**src/rtl/egress_meta_tx.sv**
```systemverilog
// egress_meta_tx
//   Egress-side producer of per-packet metadata records. Parses the 32-bit
//   packet word stream (header word followed by L payload words), builds one
//   32-bit record per packet and queues it in a DEPTH-entry FIFO whose head is
//   presented on meta_out and popped by a one-cycle meta_out_ack pulse.
//
//   Optional feature, macro META_TIMESTAMP_EN: when defined, record bits [17:0]
//   carry an 18-bit free-running cycle count captured on the header cycle
//   instead of the header sequence number.
//
// Parameters
//   DEPTH    metadata FIFO entries (power of two, 2..64)
//   TIMEOUT  consecutive idle cycles inside a packet before it is aborted
//
// Ports
//   clk           in   system clock
//   reset         in   synchronous active-low reset
//   pkt_in_en     in   pkt_in holds a valid word this cycle
//   pkt_in        in   packet word [31:0]
//   meta_out_ack  in   pop FIFO head (one-cycle pulse)
//   meta_out      out  FIFO head record, bit 31 = valid, 0 when empty
//   meta_count    out  FIFO occupancy 0..DEPTH
//   drop_cnt      out  records lost to a full FIFO, saturating
//
// Header word: [31:30] src, [29:28] dst, [27:20] length L, [19:0] seq
// Record:      [31] valid, [30] err, [29:28] src, [27:26] dst,
//              [25:18] payload words received, [17:0] seq / timestamp
module egress_meta_tx #(
   parameter int DEPTH   = 8,
   parameter int TIMEOUT = 64
) (
   input  logic        clk,
   input  logic        reset,
   input  logic        pkt_in_en,
   input  logic [31:0] pkt_in,
   input  logic        meta_out_ack,
   output logic [31:0] meta_out,
   output logic [6:0]  meta_count,
   output logic [15:0] drop_cnt
);

   localparam int AW = $clog2(DEPTH);

   typedef enum logic {
      S_IDLE    = 1'b0,
      S_PAYLOAD = 1'b1
   } state_t;

   state_t        r_state;
   logic [1:0]    r_src;
   logic [1:0]    r_dst;
   logic [7:0]    r_len;
   logic [17:0]   r_tag;
   logic [7:0]    r_wcnt;
   logic [9:0]    r_gap;

   logic [31:0]   r_mem [DEPTH];
   logic [AW-1:0] r_wptr;
   logic [AW-1:0] r_rptr;
   logic [6:0]    r_count;
   logic [31:0]   r_head;
   logic [15:0]   r_drop;

   logic [17:0]   w_tag;
   logic          w_push;
   logic [31:0]   w_rec;
   logic          w_pop;
   logic          w_full;
   logic          w_acc;
   logic          w_drop;
   logic [6:0]    w_count_nxt;
   logic [6:0]    w_count_after_pop;
   logic [AW-1:0] w_rptr_nxt;
   logic [31:0]   w_head_nxt;
   logic          w_unused;

   // Header bits [19:18] never reach the record; in the timestamp build
   // the whole sequence field is ignored.
   assign w_unused = ^pkt_in[19:0];

`ifdef META_TIMESTAMP_EN
   logic [17:0] r_ts;

   always_ff @(posedge clk) begin
      if (!reset) begin
         r_ts <= '0;
      end else begin
         r_ts <= r_ts + 18'd1;
      end
   end

   assign w_tag = r_ts;
`else
   assign w_tag = pkt_in[17:0];
`endif

   // Record to push this cycle, if any. A zero-length header is an error
   // record built straight from the incoming word since nothing is latched yet.
   always_comb begin
      w_push = 1'b0;
      w_rec  = '0;
      case (r_state)
         S_IDLE: begin
            if (pkt_in_en && (pkt_in[27:20] == 8'd0)) begin
               w_push = 1'b1;
               w_rec  = {1'b1, 1'b1, pkt_in[31:30], pkt_in[29:28], 8'd0, w_tag};
            end
         end
         S_PAYLOAD: begin
            if (pkt_in_en) begin
               if ((r_wcnt + 8'd1) == r_len) begin
                  w_push = 1'b1;
                  w_rec  = {1'b1, 1'b0, r_src, r_dst, r_len, r_tag};
               end
            end else if ((r_gap + 10'd1) == 10'(TIMEOUT)) begin
               w_push = 1'b1;
               w_rec  = {1'b1, 1'b1, r_src, r_dst, r_wcnt, r_tag};
            end
         end
         default: begin
            w_push = 1'b0;
         end
      endcase
   end

   // Packet parser
   always_ff @(posedge clk) begin
      if (!reset) begin
         r_state <= S_IDLE;
         r_wcnt  <= '0;
         r_gap   <= '0;
      end else begin
         case (r_state)
            S_IDLE: begin
               if (pkt_in_en) begin
                  r_src  <= pkt_in[31:30];
                  r_dst  <= pkt_in[29:28];
                  r_len  <= pkt_in[27:20];
                  r_tag  <= w_tag;
                  r_wcnt <= '0;
                  r_gap  <= '0;
                  if (pkt_in[27:20] != 8'd0) begin
                     r_state <= S_PAYLOAD;
                  end
               end
            end
            S_PAYLOAD: begin
               if (pkt_in_en) begin
                  r_wcnt <= r_wcnt + 8'd1;
                  r_gap  <= '0;
                  if ((r_wcnt + 8'd1) == r_len) begin
                     r_state <= S_IDLE;
                  end
               end else begin
                  r_gap <= r_gap + 10'd1;
                  if ((r_gap + 10'd1) == 10'(TIMEOUT)) begin
                     r_state <= S_IDLE;
                  end
               end
            end
            default: begin
               r_state <= S_IDLE;
            end
         endcase
      end
   end

   // FIFO control. A full FIFO still accepts a push when the same cycle pops.
   assign w_pop  = meta_out_ack && (r_count != 7'd0);
   assign w_full = (r_count == 7'(DEPTH));
   assign w_acc  = w_push && (!w_full || w_pop);
   assign w_drop = w_push && !w_acc;

   assign w_count_after_pop = w_pop ? (r_count - 7'd1) : r_count;
   assign w_count_nxt       = w_acc ? (w_count_after_pop + 7'd1) : w_count_after_pop;
   assign w_rptr_nxt        = w_pop ? (r_rptr + AW'(1)) : r_rptr;

   // meta_out is registered, so the next head is resolved here: when the
   // FIFO would be empty after the pop, the record being pushed becomes the
   // head directly (it is not yet readable from r_mem).
   always_comb begin
      if (w_count_nxt == 7'd0) begin
         w_head_nxt = '0;
      end else if (w_acc && (w_count_after_pop == 7'd0)) begin
         w_head_nxt = w_rec;
      end else begin
         w_head_nxt = r_mem[w_rptr_nxt];
      end
   end

   always_ff @(posedge clk) begin
      if (w_acc) begin
         r_mem[r_wptr] <= w_rec;
      end
   end

   always_ff @(posedge clk) begin
      if (!reset) begin
         r_wptr  <= '0;
         r_rptr  <= '0;
         r_count <= '0;
         r_head  <= '0;
         r_drop  <= '0;
      end else begin
         if (w_acc) begin
            r_wptr <= r_wptr + AW'(1);
         end
         r_rptr  <= w_rptr_nxt;
         r_count <= w_count_nxt;
         r_head  <= w_head_nxt;
         if (w_drop && (r_drop != 16'hFFFF)) begin
            r_drop <= r_drop + 16'd1;
         end
      end
   end

   assign meta_out   = r_head;
   assign meta_count = r_count;
   assign drop_cnt   = r_drop;

endmodule

```
**config.mk**
```make
export PLATFORM = ihp-sg13g2
export DESIGN_NAME = egress_meta_tx
export DESIGN_NICKNAME = d
export VERILOG_FILES = /design/src/rtl/egress_meta_tx.sv
export SDC_FILE = /design/constraint.sdc
export NUM_CORES = 1
export LEC_CHECK = 0
export BUFFER_PORTS_ARGS = -buffer_cell sg13g2_buf_4
export CAP_MARGIN = 40
export CORE_UTILIZATION = 65
export DETAILED_ROUTE_END_ITERATION = 10
export PLACE_DENSITY = 0.93
export SYNTH_ARGS = -nofsm -noshare
export SYNTH_HDL_FRONTEND = slang
export SYNTH_SLANG_ARGS = --single-unit
```
**constraint.sdc**
```tcl
create_clock -name clk -period 3.6 [get_ports clk]
set_input_delay 0.18 -clock clk [delete_from_list [all_inputs] [get_ports clk]]
set_output_delay 0.18 -clock clk [all_outputs]
set_load 0.1 [all_outputs]
```
==> flow_metrics.env, run 1 <==
export IMPL_rsz0062_at_grt="no"
export IMPL_clkPwrFrac_pct=33.2
export IMPL_ctsLongestPathBuffers=3
export IMPL_ir_drop_uv=2580
export IMPL_critPathLaunch="r_state$_SDFF_PN0_"
export IMPL_power_frac_comb_pct=9.7
export IMPL_hpwl_um=47500
export IMPL_power_leakage_nw=967
export IMPL_synth_top_area_share_pct=55.5
export IMPL_clock_skew_ns=0.00891
export IMPL_p_sw_mw=1.58
export IMPL_slew_headroom_pct=69.8
export IMPL_end_kind="flip-flop"
export IMPL_die_area_um2=66600
export IMPL_overflow=0
export IMPL_yosys_cell_count_top_type="dfrbpq_1"
export IMPL_path_clk_slew_ns=0.03
export IMPL_io_pins=91
export IMPL_cts_buffers=55
export IMPL_cap_violations=0
export IMPL_core_area_um2=48800
export IMPL_max_freq_mhz=351
export IMPL_area_growth_pct=17.7
export IMPL_drc_errors=0
export IMPL_cts_num_sinks=366
export IMPL_drtIter0Drc=1247
export IMPL_post_cts_resized=0
export IMPL_swShare_pct=15.9
export IMPL_drtAntennaViolNets=0
export IMPL_synth_cell_types=33
export IMPL_drv_fanout=0
export IMPL_routed_wl_metal3_um=26000
export IMPL_gr_usage_all_layers_pct=13.4
export IMPL_antenna_found_initial=1
export IMPL_gp_congestion=0.492
export IMPL_cp_start_kind="flip-flop"
export IMPL_grt_max_degree=9
export IMPL_synth_top_flop_cell="dfrbpq_1"
export IMPL_crit_arrival_ns=3.02
export IMPL_die_width_um=258
export IMPL_clockRootBuffer="buf_8"
export IMPL_final_util_pct=78.0
export IMPL_tightest_slew_ns=0.758
export IMPL_intPower_mw=8.32
export IMPL_hp_start="pkt_in[20]"
export IMPL_post_cts_setup_buffers=0
export IMPL_seq_power_share_pct=57.1
export IMPL_cp_max_fo=8
export IMPL_p_per_area_nw_per_um2=260
export IMPL_setup_viol=0
export IMPL_wl_metal2_um=36500
export IMPL_h_tree_depth=3
export IMPL_synth_top_area_cell="dfrbpq_1"
export IMPL_ys_warn_count=1
export IMPL_holdBufCountCts=0
export IMPL_numPortBuffers=88
export IMPL_dr_max_layer_used="Metal5"
export IMPL_period_share_pct=79.1
export IMPL_cts_tree="built"
export IMPL_well_tap_count=0
export IMPL_dr_wl_metal4_um=5500
export IMPL_grt_pass1_wl_um=105000
export IMPL_drive_gt1_share_pct=7.68
export IMPL_slew_violations=0
export IMPL_layout_cells_non_filler=2110
export IMPL_dr_total_vias=14000
export IMPL_fin_nets=2144
export IMPL_grt_pass1_vias=13900
export IMPL_tns_ns=0
export IMPL_syn_inst=1626
export IMPL_ys_seq_elements=366
export IMPL_rows=58
export IMPL_hold_class="input port to flip-flop"
export IMPL_clock_latency_ns=0.32
export IMPL_synth_area_leaders="dfrbpq_1 (55%), mux4_1 (7.4%), o21ai_1 (6.7%)"
export IMPL_netlist_area_um2=32300
export IMPL_timing_rr_start="r_state$_SDFF_PN0_"
export IMPL_synth_commonest_cells="dfrbpq_1 (366), o21ai_1 (240), nand2b_1 (231)"
export IMPL_critical_path_required_ns=3.77
export IMPL_die_h_um=258
export IMPL_routed_via_density=6.66
export IMPL_crit_type="flip-flop to flip-flop"
export IMPL_dp_cells=2051
export IMPL_post_drt_wl_per_cell_um=32.3
export IMPL_first_pass_iters=4
export IMPL_syn_area_per_cell_um2=19.9
export IMPL_wl_um=68200
export IMPL_yosysSeqAreaShare_pct=55.5
export IMPL_start_util_pct=66.2
export IMPL_status="finished, final reports clean"
export IMPL_hold_violations=0
export IMPL_fin_crit_ns=2.85
-- worst max-delay path, stage by stage, from the launching register on --
cell and delay (ns):
dfrbpq_1 0.24, and4_1 0.25, and4_1 0.26, and3_1 0.24, nor2_1 0.08, buf_1 0.15
buf_1 0.17, a221oi_1 0.38, nand3_1 0.48, buf_1 0.29, o21ai_1 0.15
-- cell type report --
type	count	area [um^2]
Clock buffer	57	2390
Sequential cell	366	17900
Inverter	19	103
Timing Repair Buffer	242	2430
Fill cell	1691	10800
Clock inverter	1	7.26
Tie cell	366	2660
Antenna cell	1	5.44
Multi-Input combinational cell	1058	12500
-- state kept, by name, summed over array words and instances (netlist names) --
name        flops
r_dst           2
r_wcnt          8
meta_out       32
r_src           2
r_len           8
drop_cnt       16
r_wptr          3
r_rptr          3
r_mem         256
r_gap          10
meta_count      7
r_state         1
r_tag          18
-- power groups by stage --
stage,clock network [mW],registers [mW],logic (mW)
2_1_floorplan,0,5.70,0.843
3_3_place_gp,0,5.69,0.923
3_5_place_dp,0,5.70,0.936
4_1_cts,3.28,5.65,0.942
5_1_grt,3.42,5.66,0.996
6_report,3.29,5.65,0.960
-- cells in the final DEF, fill, tap and decap left out, drive strengths merged, types with 10 or more instances in the layout --
| cell type | count |
|---|---|
| tiehi | 366 |
| inv | 20 |
| nor2 | 96 |
| mux2 | 80 |
| nand2b | 231 |
| nor3 | 40 |
| mux4 | 63 |
| and2 | 23 |
| nand3 | 34 |
| a21oi | 45 |
| nand2 | 32 |
| a221oi | 37 |
| nor4 | 11 |
| o21ai | 240 |
| a21o | 10 |
| buf | 299 |
| xor2 | 11 |
| a22oi | 33 |
| nand4 | 10 |
| dfrbpq | 366 |
| xnor2 | 21 |
| or2 | 13 |
-- worst paths after layout --
kind / to / depth (start not counted) / slack, ns
worst max-delay path: r_mem[6][27]$_DFFE_PP_ / 10 / 0.75
worst min-delay path: r_len[0]$_DFFE_PP_ / 2 / 0.05
worst max register to register: r_mem[6][27]$_DFFE_PP_ / 10 / 0.75
worst min register to register: r_mem[5][9]$_DFFE_PP_ / 2 / 0.29
-- routing by layer --
metal / vias to the layer above / global-route usage [%]
Metal5: - / 0.0680
Metal4: 18 / 1.94
Metal3: 778 / 18.1
Metal2: 6613 / 35.4
Metal1: 6638 / -
-- cell families (layout without fill, tap and decap cells) --
family                 Yosys count  in the layout  synth area share [%]
AND/OR/NAND/NOR                518            518                  14.3
flip-flops                     366            366                  55.5
AO/OA/AOI/OAI                  365            365                  11.2
buffers and inverters          201            319                  5.72
multiplexers                   143            143                  11.9
XOR/XNOR                        32             32                  1.44
other                            1            367                0.0224
-- metrics by stage --
stage / hold slack, ns / power, mW / instance area (um^2) / setup WS, ns
2_1_floorplan: 0.267 / 6.54 / 35000 / 1.57
3_3_place_gp: 0.277 / 6.62 / 35700 / 0.938
3_5_place_dp: 0.281 / 6.63 / 35700 / 0.851
4_1_cts: 0.0280 / 9.88 / 38100 / 0.807
5_1_grt: 0.0163 / 10.1 / 38100 / 0.575
6_report: 0.0516 / 9.90 / 38100 / 0.751
(Power assumes the default switching activity.)
==> run 2, diff against run 1 <==
CORE_UTILIZATION = 55   (was 65)
PLACE_DENSITY = 0.85   (was 0.93)
clock period = 2.6 ns   (was 3.6 ns; I/O delays follow)
==> flow_metrics.env, run 2 (synthesis results as in run 1) <==
export IMPL_status="finished, final reports clean"
export IMPL_grt_busiest_layer="Metal2"
export IMPL_clock_skew_ns=0.00767
export IMPL_critPathLaunch="r_wcnt[2]$_SDFFE_PN0P_"
export IMPL_slew_headroom_pct=70.4
export IMPL_swShare_pct=15.9
export IMPL_end_kind="flip-flop"
export IMPL_drtAntennaViolNets=0
export IMPL_io_pins=91
export IMPL_design_area_um2=38900
export IMPL_grt_pass1_wl_um=99300
export IMPL_hold_violations=0
export IMPL_area_growth_pct=20.3
export IMPL_first_pass_iters=5
export IMPL_ctsLongestPathBuffers=3
export IMPL_gp_congestion=0.508
export IMPL_die_width_um=277
export IMPL_grt_max_degree=9
export IMPL_clock_latency_ns=0.32
export IMPL_p_sw_mw=2.18
export IMPL_drtIter0Drc=852
export IMPL_numPortBuffers=88
export IMPL_cts_num_sinks=366
export IMPL_fin_ws_ns=0.169
export IMPL_power_frac_comb_pct=10.0
export IMPL_overflow=0
export IMPL_pre_cts_slack_ns=0.247
export IMPL_crit_type="flip-flop to flip-flop"
export IMPL_drc_errors=0
export IMPL_antennaDiodeCount=0
export IMPL_crit_path_end="r_mem[4][17]$_DFFE_PP_"
export IMPL_cts_buffers=55
export IMPL_fin_nets=2208
export IMPL_die_area_um2=77000
export IMPL_rsz0062_at_grt="no"
export IMPL_path_clk_slew_ns=0.03
export IMPL_largest_reg_flops=256
export IMPL_post_drt_wl_per_cell_um=29.3
export IMPL_dr_total_vias=13700
export IMPL_h_tree_depth=3
export IMPL_crit_arrival_ns=2.61
export IMPL_use_metal2_pct=27.7
export IMPL_tns_ns=0
export IMPL_p_per_area_nw_per_um2=353
export IMPL_power_leakage_nw=1460
export IMPL_global_route_usage_metal4_pct=0.437
export IMPL_period_share_pct=93.5
export IMPL_timing_rr_end="r_mem[4][17]$_DFFE_PP_"
export IMPL_clockRootBuffer="buf_8"
export IMPL_drv_fanout=0
export IMPL_routed_via_density=6.31
export IMPL_clkPwrFrac_pct=33.0
export IMPL_cp_max_fo=8
export IMPL_drive_gt1_share_pct=8.42
export IMPL_ir_drop_uv=13600
export IMPL_rows=63
export IMPL_max_freq_mhz=411
export IMPL_cap_violations=0
export IMPL_die_h_um=277
export IMPL_timing_rr_start="r_wcnt[2]$_SDFFE_PN0P_"
export IMPL_tightest_slew_ns=0.743
export IMPL_core_area_um2=57600
export IMPL_setup_viol=0
export IMPL_gr_usage_all_layers_pct=10.7
export IMPL_wl_um=63700
export IMPL_antenna_found_initial=0
export IMPL_metal3_usage_pct=16.0
export IMPL_dpl_instance_area_um2=36000
export IMPL_max_flop_register="r_mem"
export IMPL_start_util_pct=56.1
export IMPL_cts_tree="built"
export IMPL_rr_worst_depth=10
export IMPL_well_tap_count=0
export IMPL_grt_pass1_vias=14000
export IMPL_hold_class="input port to flip-flop"
export IMPL_seq_power_share_pct=56.9
export IMPL_hpwl_um=46700
export IMPL_reg2reg_slack_ns=0.17
export IMPL_slew_violations=0
export IMPL_critical_path_required_ns=2.78
export IMPL_mostFrequentLayoutCells="dfrbpq_1 (366), tiehi (366), o21ai_1 (240)"
export IMPL_intPower_mw=11.6
export IMPL_fin_crit_ns=2.43
export IMPL_cp_start_kind="flip-flop"
==> run 2: cell types whose count changed in the layout (fill, tap and decap cells not counted), sizes merged <==
cell / before / now
buf: 299 / 333
dlygate4sd3: 0 / 30
antennanp: 1 / 0
==> run 2: worst max-delay path, stage by stage (launching register included) <==
cell	delay, ns
dfrbpq_1	0.25
and4_1	0.26
xnor2_1	0.12
nand4_1	0.22
or4_1	0.35
buf_1	0.17
a221oi_1	0.25
buf_1	0.26
buf_1	0.24
nand2b_1	0.13
o21ai_1	0.04
==> run 2: cell type report <==
class | instances | area [um^2]
multi-input combinational | 1058 | 12500
clock buffer | 57 | 2390
clock inverter | 1 | 7.26
fill | 2457 | 18700
tie | 366 | 2660
timing repair buffer | 306 | 3270
sequential | 366 | 17900
inverter | 19 | 103
==> run 2: repair_timing <==
item / CTS / global route
hold endpoints to repair: 26 / 4
gates resized for setup: 0 / 1
endpoints found under the setup margin: 0 / 8
setup buffers: 0 / 3
hold buffers: 26 / 4
==> run 2: worst min path at each step <==
stage                            from                  endpoint  cells after the start
2_1_floorplan              pkt_in[28]        r_dst[0]$_DFFE_PP_                      1
3_3_place_gp   r_mem[1][14]$_DFFE_PP_    r_mem[1][14]$_DFFE_PP_                      2
3_5_place_dp    r_mem[7][8]$_DFFE_PP_     r_mem[7][8]$_DFFE_PP_                      2
4_1_cts                    pkt_in[14]       r_tag[14]$_DFFE_PP_                      2
5_1_grt                         reset  meta_count[5]$_SDFF_PN0_                      3
6_report                        reset  meta_count[5]$_SDFF_PN0_                      3
==> run 2: metal layers <==
metal / wire, um / part of all wire, %
Metal2: 34500 / 54
Metal3: 26500 / 42
Metal4: 2560 / 4.0
Metal5: 170 / 0.27
==> run 2: per-stage QoR <==
stage / hold WS (ns) / total power [mW] / std cells / utilization [%]
after floorplan: 0.261 / 9.05 / 1991 / -
after global placement: 0.277 / 9.19 / 2082 / 62.4
after detailed placement: 0.281 / 9.21 / 2082 / 62.4
after CTS: 0.000278 / 13.7 / 2166 / 67.3
after global routing: 0.0549 / 14.0 / 2173 / 67.5
final: 0.0763 / 13.7 / 2173 / 67.5
==> run 2: power groups by stage <==
| stage | registers (mW) | logic (mW) | clock network [mW] |
|---|---|---|---|
| after CTS | 7.82 | 1.35 | 4.55 |
| after detailed placement | 7.89 | 1.32 | 0 |
| after global placement | 7.88 | 1.31 | 0 |
| after floorplan | 7.89 | 1.17 | 0 |
| final | 7.83 | 1.38 | 4.54 |
| after global routing | 7.83 | 1.43 | 4.74 |
